## config.mk

```make
export PLATFORM = asap7
export DESIGN_NAME = ula_issue
export DESIGN_NICKNAME = d
export VERILOG_FILES = /design/src/rtl/ula_issue.sv
export SDC_FILE = /design/constraint.sdc
export NUM_CORES = 1
export LEC_CHECK = 0
export ABC_CLOCK_PERIOD_IN_PS = 265
export BUFFER_PORTS_ARGS = -buffer_cell BUFx2_ASAP7_75t_R
export CAP_MARGIN = 10
export CORE_MARGIN = 0.75
export CORE_UTILIZATION = 55
export CORNER = BC
export DETAILED_ROUTE_END_ITERATION = 16
export HOLD_SLACK_MARGIN = 8.0
export PLACE_DENSITY = 0.82
export SETUP_SLACK_MARGIN = 10.0
export SYNTH_ARGS = -nofsm -noshare
export SYNTH_HDL_FRONTEND = slang
export SYNTH_SLANG_ARGS = --single-unit
```

## constraint.sdc

```tcl
# times in ps, capacitances in fF
create_clock -name clk -period 265 [get_ports clk]
set_input_delay 13.25 -clock clk [delete_from_list [all_inputs] [get_ports clk]]
set_output_delay 13.25 -clock clk [all_outputs]
set_load 10 [all_outputs]
```

## src/rtl/ula_issue.sv

```systemverilog
// Execute-stage issue register feeding the ULA: decodes one RV32I instruction per
// handshake into ULA select and operands, behind a two-entry skid buffer.
module ula_issue #(
  parameter int WIDTH = 32
) (
  input  logic             clk,
  input  logic             reset_n,
  input  logic             flush_in,
  input  logic             valid_in,
  output logic             ready_in,
  input  logic [6:0]       opcode_in,
  input  logic [2:0]       funct3_in,
  input  logic             funct7b5_in,
  input  logic [WIDTH-1:0] rs1_data_in,
  input  logic [WIDTH-1:0] rs2_data_in,
  input  logic [WIDTH-1:0] imm_in,
  input  logic [WIDTH-1:0] pc_in,
  output logic             valid_out,
  input  logic             ready_out,
  output logic [WIDTH-1:0] data1_out,
  output logic [WIDTH-1:0] data2_out,
  output logic [3:0]       select_ula_out,
  output logic             illegal_out
);
  localparam logic [3:0] ULA_NOP  = 4'b0000;
  localparam logic [3:0] ULA_ADD  = 4'b0001;
  localparam logic [3:0] ULA_SUB  = 4'b0010;
  localparam logic [3:0] ULA_SLL  = 4'b0011;
  localparam logic [3:0] ULA_SLT  = 4'b0100;
  localparam logic [3:0] ULA_SLTU = 4'b0101;
  localparam logic [3:0] ULA_SRL  = 4'b0110;
  localparam logic [3:0] ULA_SRA  = 4'b0111;
  localparam logic [3:0] ULA_XOR  = 4'b1000;
  localparam logic [3:0] ULA_OR   = 4'b1001;
  localparam logic [3:0] ULA_AND  = 4'b1010;

  localparam logic [6:0] OPC_OP     = 7'b0110011;
  localparam logic [6:0] OPC_OP_IMM = 7'b0010011;
  localparam logic [6:0] OPC_LUI    = 7'b0110111;
  localparam logic [6:0] OPC_AUIPC  = 7'b0010111;
  localparam logic [6:0] OPC_LOAD   = 7'b0000011;
  localparam logic [6:0] OPC_STORE  = 7'b0100011;
  localparam logic [6:0] OPC_BRANCH = 7'b1100011;
  localparam logic [6:0] OPC_JAL    = 7'b1101111;
  localparam logic [6:0] OPC_JALR   = 7'b1100111;

  localparam int             EW       = 2 * WIDTH + 5;
  localparam logic [WIDTH-1:0] LINK_OFS = WIDTH'(4);

  logic [3:0]       base_sel;
  logic [3:0]       dec_sel;
  logic [WIDTH-1:0] dec_d1;
  logic [WIDTH-1:0] dec_d2;
  logic             dec_ill;
  logic [EW-1:0]    dec_e;
  logic [EW-1:0]    o_e;
  logic [EW-1:0]    s_e;
  logic             o_valid;
  logic             s_valid;
  logic             in_fire;
  logic             out_fire;

  // funct3 map shared by OP and OP-IMM; funct7b5 only distinguishes SRA here.
  always_comb begin
    case (funct3_in)
      3'b000:  base_sel = ULA_ADD;
      3'b001:  base_sel = ULA_SLL;
      3'b010:  base_sel = ULA_SLT;
      3'b011:  base_sel = ULA_SLTU;
      3'b100:  base_sel = ULA_XOR;
      3'b101:  base_sel = funct7b5_in ? ULA_SRA : ULA_SRL;
      3'b110:  base_sel = ULA_OR;
      default: base_sel = ULA_AND;
    endcase
  end

  always_comb begin
    dec_sel = ULA_NOP;
    dec_d1  = '0;
    dec_d2  = '0;
    dec_ill = 1'b0;
    case (opcode_in)
      OPC_OP: begin
        dec_d1  = rs1_data_in;
        dec_d2  = rs2_data_in;
        dec_sel = (funct3_in == 3'b000 && funct7b5_in) ? ULA_SUB : base_sel;
      end
      OPC_OP_IMM: begin
        dec_d1  = rs1_data_in;
        dec_d2  = imm_in;
        dec_sel = (funct3_in == 3'b000) ? ULA_ADD : base_sel;
        if (funct3_in == 3'b001 || funct3_in == 3'b101)
          dec_d2 = {{(WIDTH-5){1'b0}}, imm_in[4:0]};
        dec_ill = (funct3_in == 3'b001) && funct7b5_in;
      end
      OPC_LUI: begin
        dec_d2  = imm_in;
        dec_sel = ULA_ADD;
      end
      OPC_AUIPC: begin
        dec_d1  = pc_in;
        dec_d2  = imm_in;
        dec_sel = ULA_ADD;
      end
      OPC_LOAD, OPC_STORE: begin
        dec_d1  = rs1_data_in;
        dec_d2  = imm_in;
        dec_sel = ULA_ADD;
      end
      OPC_BRANCH: begin
        dec_d1 = rs1_data_in;
        dec_d2 = rs2_data_in;
        case (funct3_in[2:1])
          2'b00:   dec_sel = ULA_SUB;
          2'b10:   dec_sel = ULA_SLT;
          2'b11:   dec_sel = ULA_SLTU;
          default: dec_ill = 1'b1;
        endcase
      end
      OPC_JAL, OPC_JALR: begin
        dec_d1  = pc_in;
        dec_d2  = LINK_OFS;
        dec_sel = ULA_ADD;
      end
      default: dec_ill = 1'b1;
    endcase
    // Every illegal entry presents as a NOP with zero operands.
    if (dec_ill) begin
      dec_sel = ULA_NOP;
      dec_d1  = '0;
      dec_d2  = '0;
    end
  end

  assign dec_e = {dec_d1, dec_d2, dec_sel, dec_ill};

  // Handshake: a transfer happens on a rising edge where valid and ready are
  // both high; valid and payload hold steady until that transfer.
  assign ready_in = !s_valid;
  assign in_fire  = valid_in && ready_in;
  assign out_fire = o_valid && ready_out;

  // S is only ever occupied while O is, so draining S never races an input.
  always_ff @(posedge clk or negedge reset_n) begin
    if (!reset_n) begin
      o_valid <= 1'b0;
      s_valid <= 1'b0;
      o_e     <= '0;
      s_e     <= '0;
    end else if (flush_in) begin
      o_valid <= 1'b0;
      s_valid <= 1'b0;
    end else if (!o_valid || out_fire) begin
      if (s_valid) begin
        o_e     <= s_e;
        o_valid <= 1'b1;
        s_valid <= 1'b0;
      end else if (in_fire) begin
        o_e     <= dec_e;
        o_valid <= 1'b1;
      end else begin
        o_valid <= 1'b0;
      end
    end else if (in_fire) begin
      s_e     <= dec_e;
      s_valid <= 1'b1;
    end
  end

  assign valid_out      = o_valid;
  assign data1_out      = o_e[EW-1 -: WIDTH];
  assign data2_out      = o_e[WIDTH+4 -: WIDTH];
  assign select_ula_out = o_e[4:1];
  assign illegal_out    = o_e[0];

endmodule

```

==> flow_summary.yaml, run 1 <==
critical_path:
  crit_path_max_fanout: 46
  cp.arrival_ps: 298
  crit_buf_inv: 3
  cp_data_required_time_ps: 311
  rr_endpoint: "o_e[64]"
  crit_family: "compound AO/OA/AOI/OAI gates"
  cp-start-kind: "flop"
  crit_slowest_cell: "DFFASRHQNx1"
  ff2ff_path_depth: 7
  end_kind: "flop"
  r2r-start: "s_valid"
  crit_type: "flop to flop"
  r2r_slack_ps: 13
  path_cells: "INVx3, OA211x2, BUFx3, OA21x2, AO21x1, OAI21x1, BUFx2"
  cpPeakStageDelay_ps: 58
floorplanning:
  io_pins: 215
  die_x_um: 16.1
  core-area_um2: 208
  initial_core_util_pct: 56.3
  rows: 53
  die-area_um2: 259
  die_height_um: 16.1
placed_design:
  port_buffers: 214
  place_congestion: 0.566
  place_area_um2: 138
  place_hpwl_mm: 1.84
  place_ws_ps: 37.9
synthesis:
  synth-seq-cells: 140
  seq_area_frac_synth_pct: 45.4
  async_flop_share_pct: 100
  ys_warn_count: 1
  avgSynthCellArea_um2: 0.147
  ys_types: 39
  synthesis.area_um2: 117
  syn_inst: 794
  ys.flop_type: "DFFASRHQNx1"
clock_tree:
  clkTransAtPathRegs_ps: 13
  htree_levels: 4
  numCtsBuffers: 17
  cts_buffer_depth: 2
  cts_tree: "built"
  cts_sinks: 140
  cts-root-buf: "BUFx4"
  worst_skew_pair.late_latency_ps: 62
  postCtsSetupBuffers: 0
final_layout:
  finish.instance_area_um2: 166
  layout.cells.most_common: "BUFx2"
  drive_gt1_share_pct: 52.3
  n_antenna_cell: 0
  syn2layout_area_growth_pct: 42.3
  mostFrequentLayoutCells: "527 x BUFx2, 140 x DFFASRHQNx1, 140 x TIEHIx1"
  nets: 1574
sta:
  fin_crit_sh_pct: 95.2
  slew_headroom_pct: 57.9
  max_freq_ghz: 3.96
  hold_violations: 0
  setup_viol: 0
  skew_ps: 3.43
  period_minus_slack_ps: 252
  setup_tns_ps: 0
  grt_setup_unrepaired: "no"
  fin_ws_ps: 12.7
  slew_viol_final: 0
  worstMarginPinSlew_ps: 135
run_status:
  outcome: "finished clean"
power:
  power.leakage_nw: 87.9
  powerDensity_nw_per_um2: 15700
  peakVddDrop_mv: 5.70
global_routing:
  track_usage_pct: 14.4
  grt_overflow: 0
  grt_pass1_wl_mm: 4.83
  grt_start_max_net_pins: 50
  grt_pass1_vias: 10063
route:
  wl_m3_mm: 1.65
  drt-initial-drc-count: 209
  drt-pass1-iter-count: 6
  via_per_inst: 6.91
  vias: 10701
  detail_route.wl_per_cell_um: 2.02
  routed-wl-m4_um: 384
  wl_m2_um: 913
  wl_mm: 3.13
  route.antenna.remaining_nets: 0
  drc_errors: 0
hold_path:
  hold_start: "rs2_data_in[23]"
  min_to: "o_e[28]"
  holdPathStages: 5
  hold_path.class: "input port to flop"
job:
  maxCapViolCount: 0
-- how the worst max path moves through the flow --
stage                       start       to  slack (ps)  depth (start not counted)
after floorplan           s_valid  o_e[39]          22                          9
after global placement    s_valid  o_e[16]          41                          6
after detailed placement  s_valid  o_e[16]          38                          6
after CTS                 s_valid  o_e[64]          23                          7
after global routing      s_valid  o_e[64]          10                          7
final                     s_valid  o_e[64]          13                          7
-- report_power, final --
group	internal [mW]	total [mW]	switching, mW
Combinational	0.360	0.860	0.500
Sequential	0.801	0.902	0.101
Clock	0.536	0.847	0.311
Total	1.70	2.61	0.912
-- layer usage --
metal,global-route usage [%],vias up,share of wire [%]
M3,30.8,921,53
M4,2.87,176,12
M6,0,0,0
M7,0.110,-,0
M1,-,3949,-
M5,5.82,0,5.7
M2,30.5,5655,29
-- tightest hold or removal path: stages --
cell and delay, ps:
BUFx2 10, AO22x1 12, OA211x2 21, BUFx2 13
OA21x2 16
-- metrics by stage --
step | util, % | hold slack [ps] | cells | total power [mW]
2_1_floorplan | - | -3.65 | 933 | 1.48
6_report | 80.1 | 11.0 | 1549 | 2.61
3_3_place_gp | 66.6 | 24.8 | 1208 | 1.65
5_1_grt | 80.1 | 9.20 | 1549 | 2.67
3_5_place_dp | 66.6 | 24.5 | 1208 | 1.66
4_1_cts | 78.0 | -4.25 | 1490 | 2.58
-- cells in the mapped netlist, types with 2 or more instances --
| cell | instances | share of area [%] |
|---|---|---|
| NAND2x1 | 5 | 0.37 |
| OA211x2 | 38 | 3.8 |
| DFFASRHQNx1 | 140 | 45 |
| BUFx2 | 55 | 3.4 |
| BUFx6f | 11 | 1.4 |
| NOR2x1 | 36 | 2.7 |
| AO21x2 | 28 | 2.4 |
| OAI21x1 | 33 | 3.3 |
| OAI22x1 | 33 | 4.1 |
| AO21x1 | 45 | 3.4 |
| OA21x2 | 76 | 6.6 |
| AND3x1 | 67 | 5.0 |
| AOI21x1 | 32 | 3.2 |
| AND4x1 | 3 | 0.26 |
| AO22x1 | 28 | 3.1 |
| OR3x1 | 5 | 0.37 |
| INVx1 | 82 | 3.1 |
| OR2x2 | 5 | 0.37 |
| BUFx3 | 6 | 0.45 |
| AO32x1 | 2 | 0.20 |
| AOI22x1 | 33 | 4.1 |
| AND2x2 | 14 | 1.0 |
-- state kept, by name, indices dropped and copies added, names as in the netlist --
register,cells
s_valid,1
s_e,69
valid_out,1
o_e,69
-- final cells by class --
type,instances,area (um2)
Clock inverter,3,0.233
Timing Repair Buffer,550,40.9
Inverter,84,3.72
Fill cell,936,41.5
Multi-Input combinational cell,497,54.1
Tie cell,140,6.12
Tap cell,106,3.09
Clock buffer,29,5.19
Sequential cell,140,53.1
-- logic make-up after synthesis --
group	after synthesis	share of synthesized area [%]
AO/OA/AOI/OAI	350	34.6
XOR/XNOR	2	0.287
buffers and inverters	156	8.43
flip-flops	140	45.4
other	1	0.0374
AND/OR/NAND/NOR	145	11.3
-- what timing repair did --
| item | 4_1_cts | 5_1_grt |
|---|---|---|
| hold endpoints to repair | 176 | 65 |
| resized for setup | 0 | 0 |
| hold buffers | 250 | 59 |
Note: power is estimated with default switching activity, not from simulation.
==> run 2, diff against run 1 <==
- ABC_AREA: unset -> 1
- CORE_UTILIZATION: 55 -> 57
- PLACE_DENSITY: 0.82 -> 0.83
==> run 2 against run 1 <==
Net effect:
- power fell by 6.8%
- worst setup slack got worse by 5.0 ps
- first-iteration DRC count increased by 14%
- sequential share of layout area is 5.4 points lower
- core utilization increased by 6.1 points
- global-route usage grew 0.31 points
- die area is 11% higher
- combinational power down 12%
- critical path depth is 6 higher
- register-to-register slack better by 12 ps
- critical path type is now input port to flop
- critical endpoint is now o_e[10]
==> flow_summary.yaml, run 2 <==
hold_path:
  hold_path.class: "input port to flop"
global_routing:
  grt_overflow: 0
  grt_pass1_vias: 11424
  grt_pass1_wl_mm: 5.45
  track_usage_pct: 14.7
  grt_start_max_net_pins: 97
sta:
  skew_ps: 3.55
  max_freq_ghz: 3.89
  hold_violations: 0
  slew_headroom_pct: 20.0
  setup_viol: 0
  period_minus_slack_ps: 257
  setup_tns_ps: 0
  slew_viol_final: 0
  fin_crit_sh_pct: 97.1
  grt_setup_unrepaired: "no"
  worstMarginPinSlew_ps: 256
placed_design:
  dp_cells: 1448
  place_congestion: 0.547
  place_hpwl_mm: 1.94
  port_buffers: 214
critical_path:
  crit_path_max_fanout: 96
  crit_type: "input port to flop"
  cp-start-kind: "input port"
  crit_slowest_cell: "BUFx24"
  cp_data_required_time_ps: 309
  crit_top_cell: "BUFx2"
  end_kind: "flop"
  cp.arrival_ps: 301
  cpPeakStageDelay_ps: 26
  path_cells: "BUFx2, NAND2x2, INVx2, NAND2x1, NOR2x1, NAND2x1, OAI21x1, NOR2x2, BUFx24, AOI21x1, BUFx2, OAI21x1, BUFx2"
synthesis:
  yosysMostFrequentCell: "NAND2x1"
  seq_area_frac_synth_pct: 39.2
  synthTopCellsByArea: "DFFASRHQNx1 39%, OAI21x1 14%, NAND2x1 14%, AOI21x1 12%, AO21x1 4.7%"
  ys_types: 24
  synth-seq-cells: 140
  synthesis.area_um2: 136
  ys_warn_count: 1
  avgSynthCellArea_um2: 0.131
  ys.flop_type: "DFFASRHQNx1"
  syn_inst: 1037
  yosys-top-cells-count: "210 x NAND2x1, 168 x OAI21x1, 140 x DFFASRHQNx1"
  async_flop_share_pct: 100
  yosysTopAreaCell: "DFFASRHQNx1"
  synth_top_area_share_pct: 39.2
final_layout:
  layout.cells.most_common: "BUFx2"
  syn2layout_area_growth_pct: 47.9
  drive_gt1_share_pct: 46.2
  fin_cells: 1998
  multi_input_comb_area_um2: 70.9
  n_antenna_cell: 0
  seq_area_um2: 53.1
  mostFrequentLayoutCells: "733 x BUFx2, 210 x NAND2x1, 168 x OAI21x1"
  largest_registers: "o_e (69), s_e (69)"
  nets: 2017
  fill_cells: 829
floorplanning:
  core-area_um2: 233
  initial_core_util_pct: 58.2
  rows: 56
  die_height_um: 16.9
  die-area_um2: 286
  die_x_um: 16.9
  io_pins: 215
clock_tree:
  cts-root-buf: "BUFx4"
  clkTransAtPathRegs_ps: 13
  cts_buffer_depth: 2
  numCtsBuffers: 17
  htree_levels: 4
  worst_skew_pair.late_latency_ps: 63
  cts_sinks: 140
  cts_tree: "built"
  cts_resized: 0
power:
  power.leakage_nw: 121
  peakVddDrop_mv: 5.62
  powerDensity_nw_per_um2: 12100
route:
  vias: 13118
  wl_mm: 3.99
  via_per_inst: 6.57
  detail_route.wl_per_cell_um: 2.00
  drc_errors: 0
  drt-pass1-iter-count: 4
  drt-initial-drc-count: 239
  route.antenna.remaining_nets: 0
job:
  maxCapViolCount: 0
run_status:
  outcome: "finished clean"
run 2: cell types whose count changed after synthesis, sizes merged, moves of 33 or more:
cell	before	now
OA21	76	3
OA211	38	1
INV	84	119
AOI21	32	136
NAND2	6	211
AND3	68	2
OAI21	33	168
AND2	15	70
AOI22	33	0
run 2: critical path, delay by kind of cell:
kind                   cells  cell delay (ps)
AOI/OAI and AO/OA          3               37
buffers and inverters      5               86
and+or+nand+nor            5               82
run 2: logic make-up after synthesis:
kind of cell	synth area share, %
AO/OA/AOI/OAI	31.3
buffers and inverters	8.48
flip-flops	39.2
other	0.0323
AND/OR/NAND/NOR	21.0
run 2: layout make-up:
class	count	share of cell area (%)
multi-input combinational	700	35.4
clock inverter	10	0.574
sequential	140	26.5
timing repair buffer	755	28.1
inverter	119	2.65
tie	140	3.05
tap	112	1.63
clock buffer	22	2.10
run 2: worst paths after layout:
check	start	end	slack (ps)	depth (start not counted)
min in group asynchronous	reset_n	o_e[45]	16	6
hold / removal	rs2_data_in[5]	s_e[10]	9	7
hold reg to reg	s_e[3]	s_e[3]	38	1
max in group asynchronous	reset_n	s_e[13]	202	7
setup reg to reg	s_valid	o_e[12]	25	8
setup / recovery	opcode_in[1]	o_e[10]	8	13
run 2: metrics by stage:
stage	util (%)	power, mW	hold WS [ps]	setup slack (ps)	cell area, um2
final	86.2	2.43	9.30	7.66	201
after global routing	86.2	2.49	8.16	19.8	201
after CTS	79.3	2.34	-20.1	37.9	185
after detailed placement	67.6	1.46	20.3	45.6	157
after global placement	67.6	1.45	20.3	47.6	157
after floorplan	-	1.32	-3.65	12.7	142
run 2: where the power goes:
part / internal [mW] / leakage (nW) / switching, mW
Clock: 0.467 / 4.71 / 0.358
Combinational: 0.350 / 101 / 0.409
Sequential: 0.778 / 15.5 / 0.0694
run 2: routing by layer:
metal,global-route usage [%],routed length (um),up-vias
M6,0,0,2
M3,31.1,2220,1113
M1,-,-,4854
M2,31.7,1130,6949
M7,0,1,-
M4,4.26,470,196
M5,4.77,172,4
run 2: timing repair:
action	CTS	global route
hold buffers	300	218
hold endpoints to repair	248	72
setup endpoints to repair	0	0
setup buffers	0	0
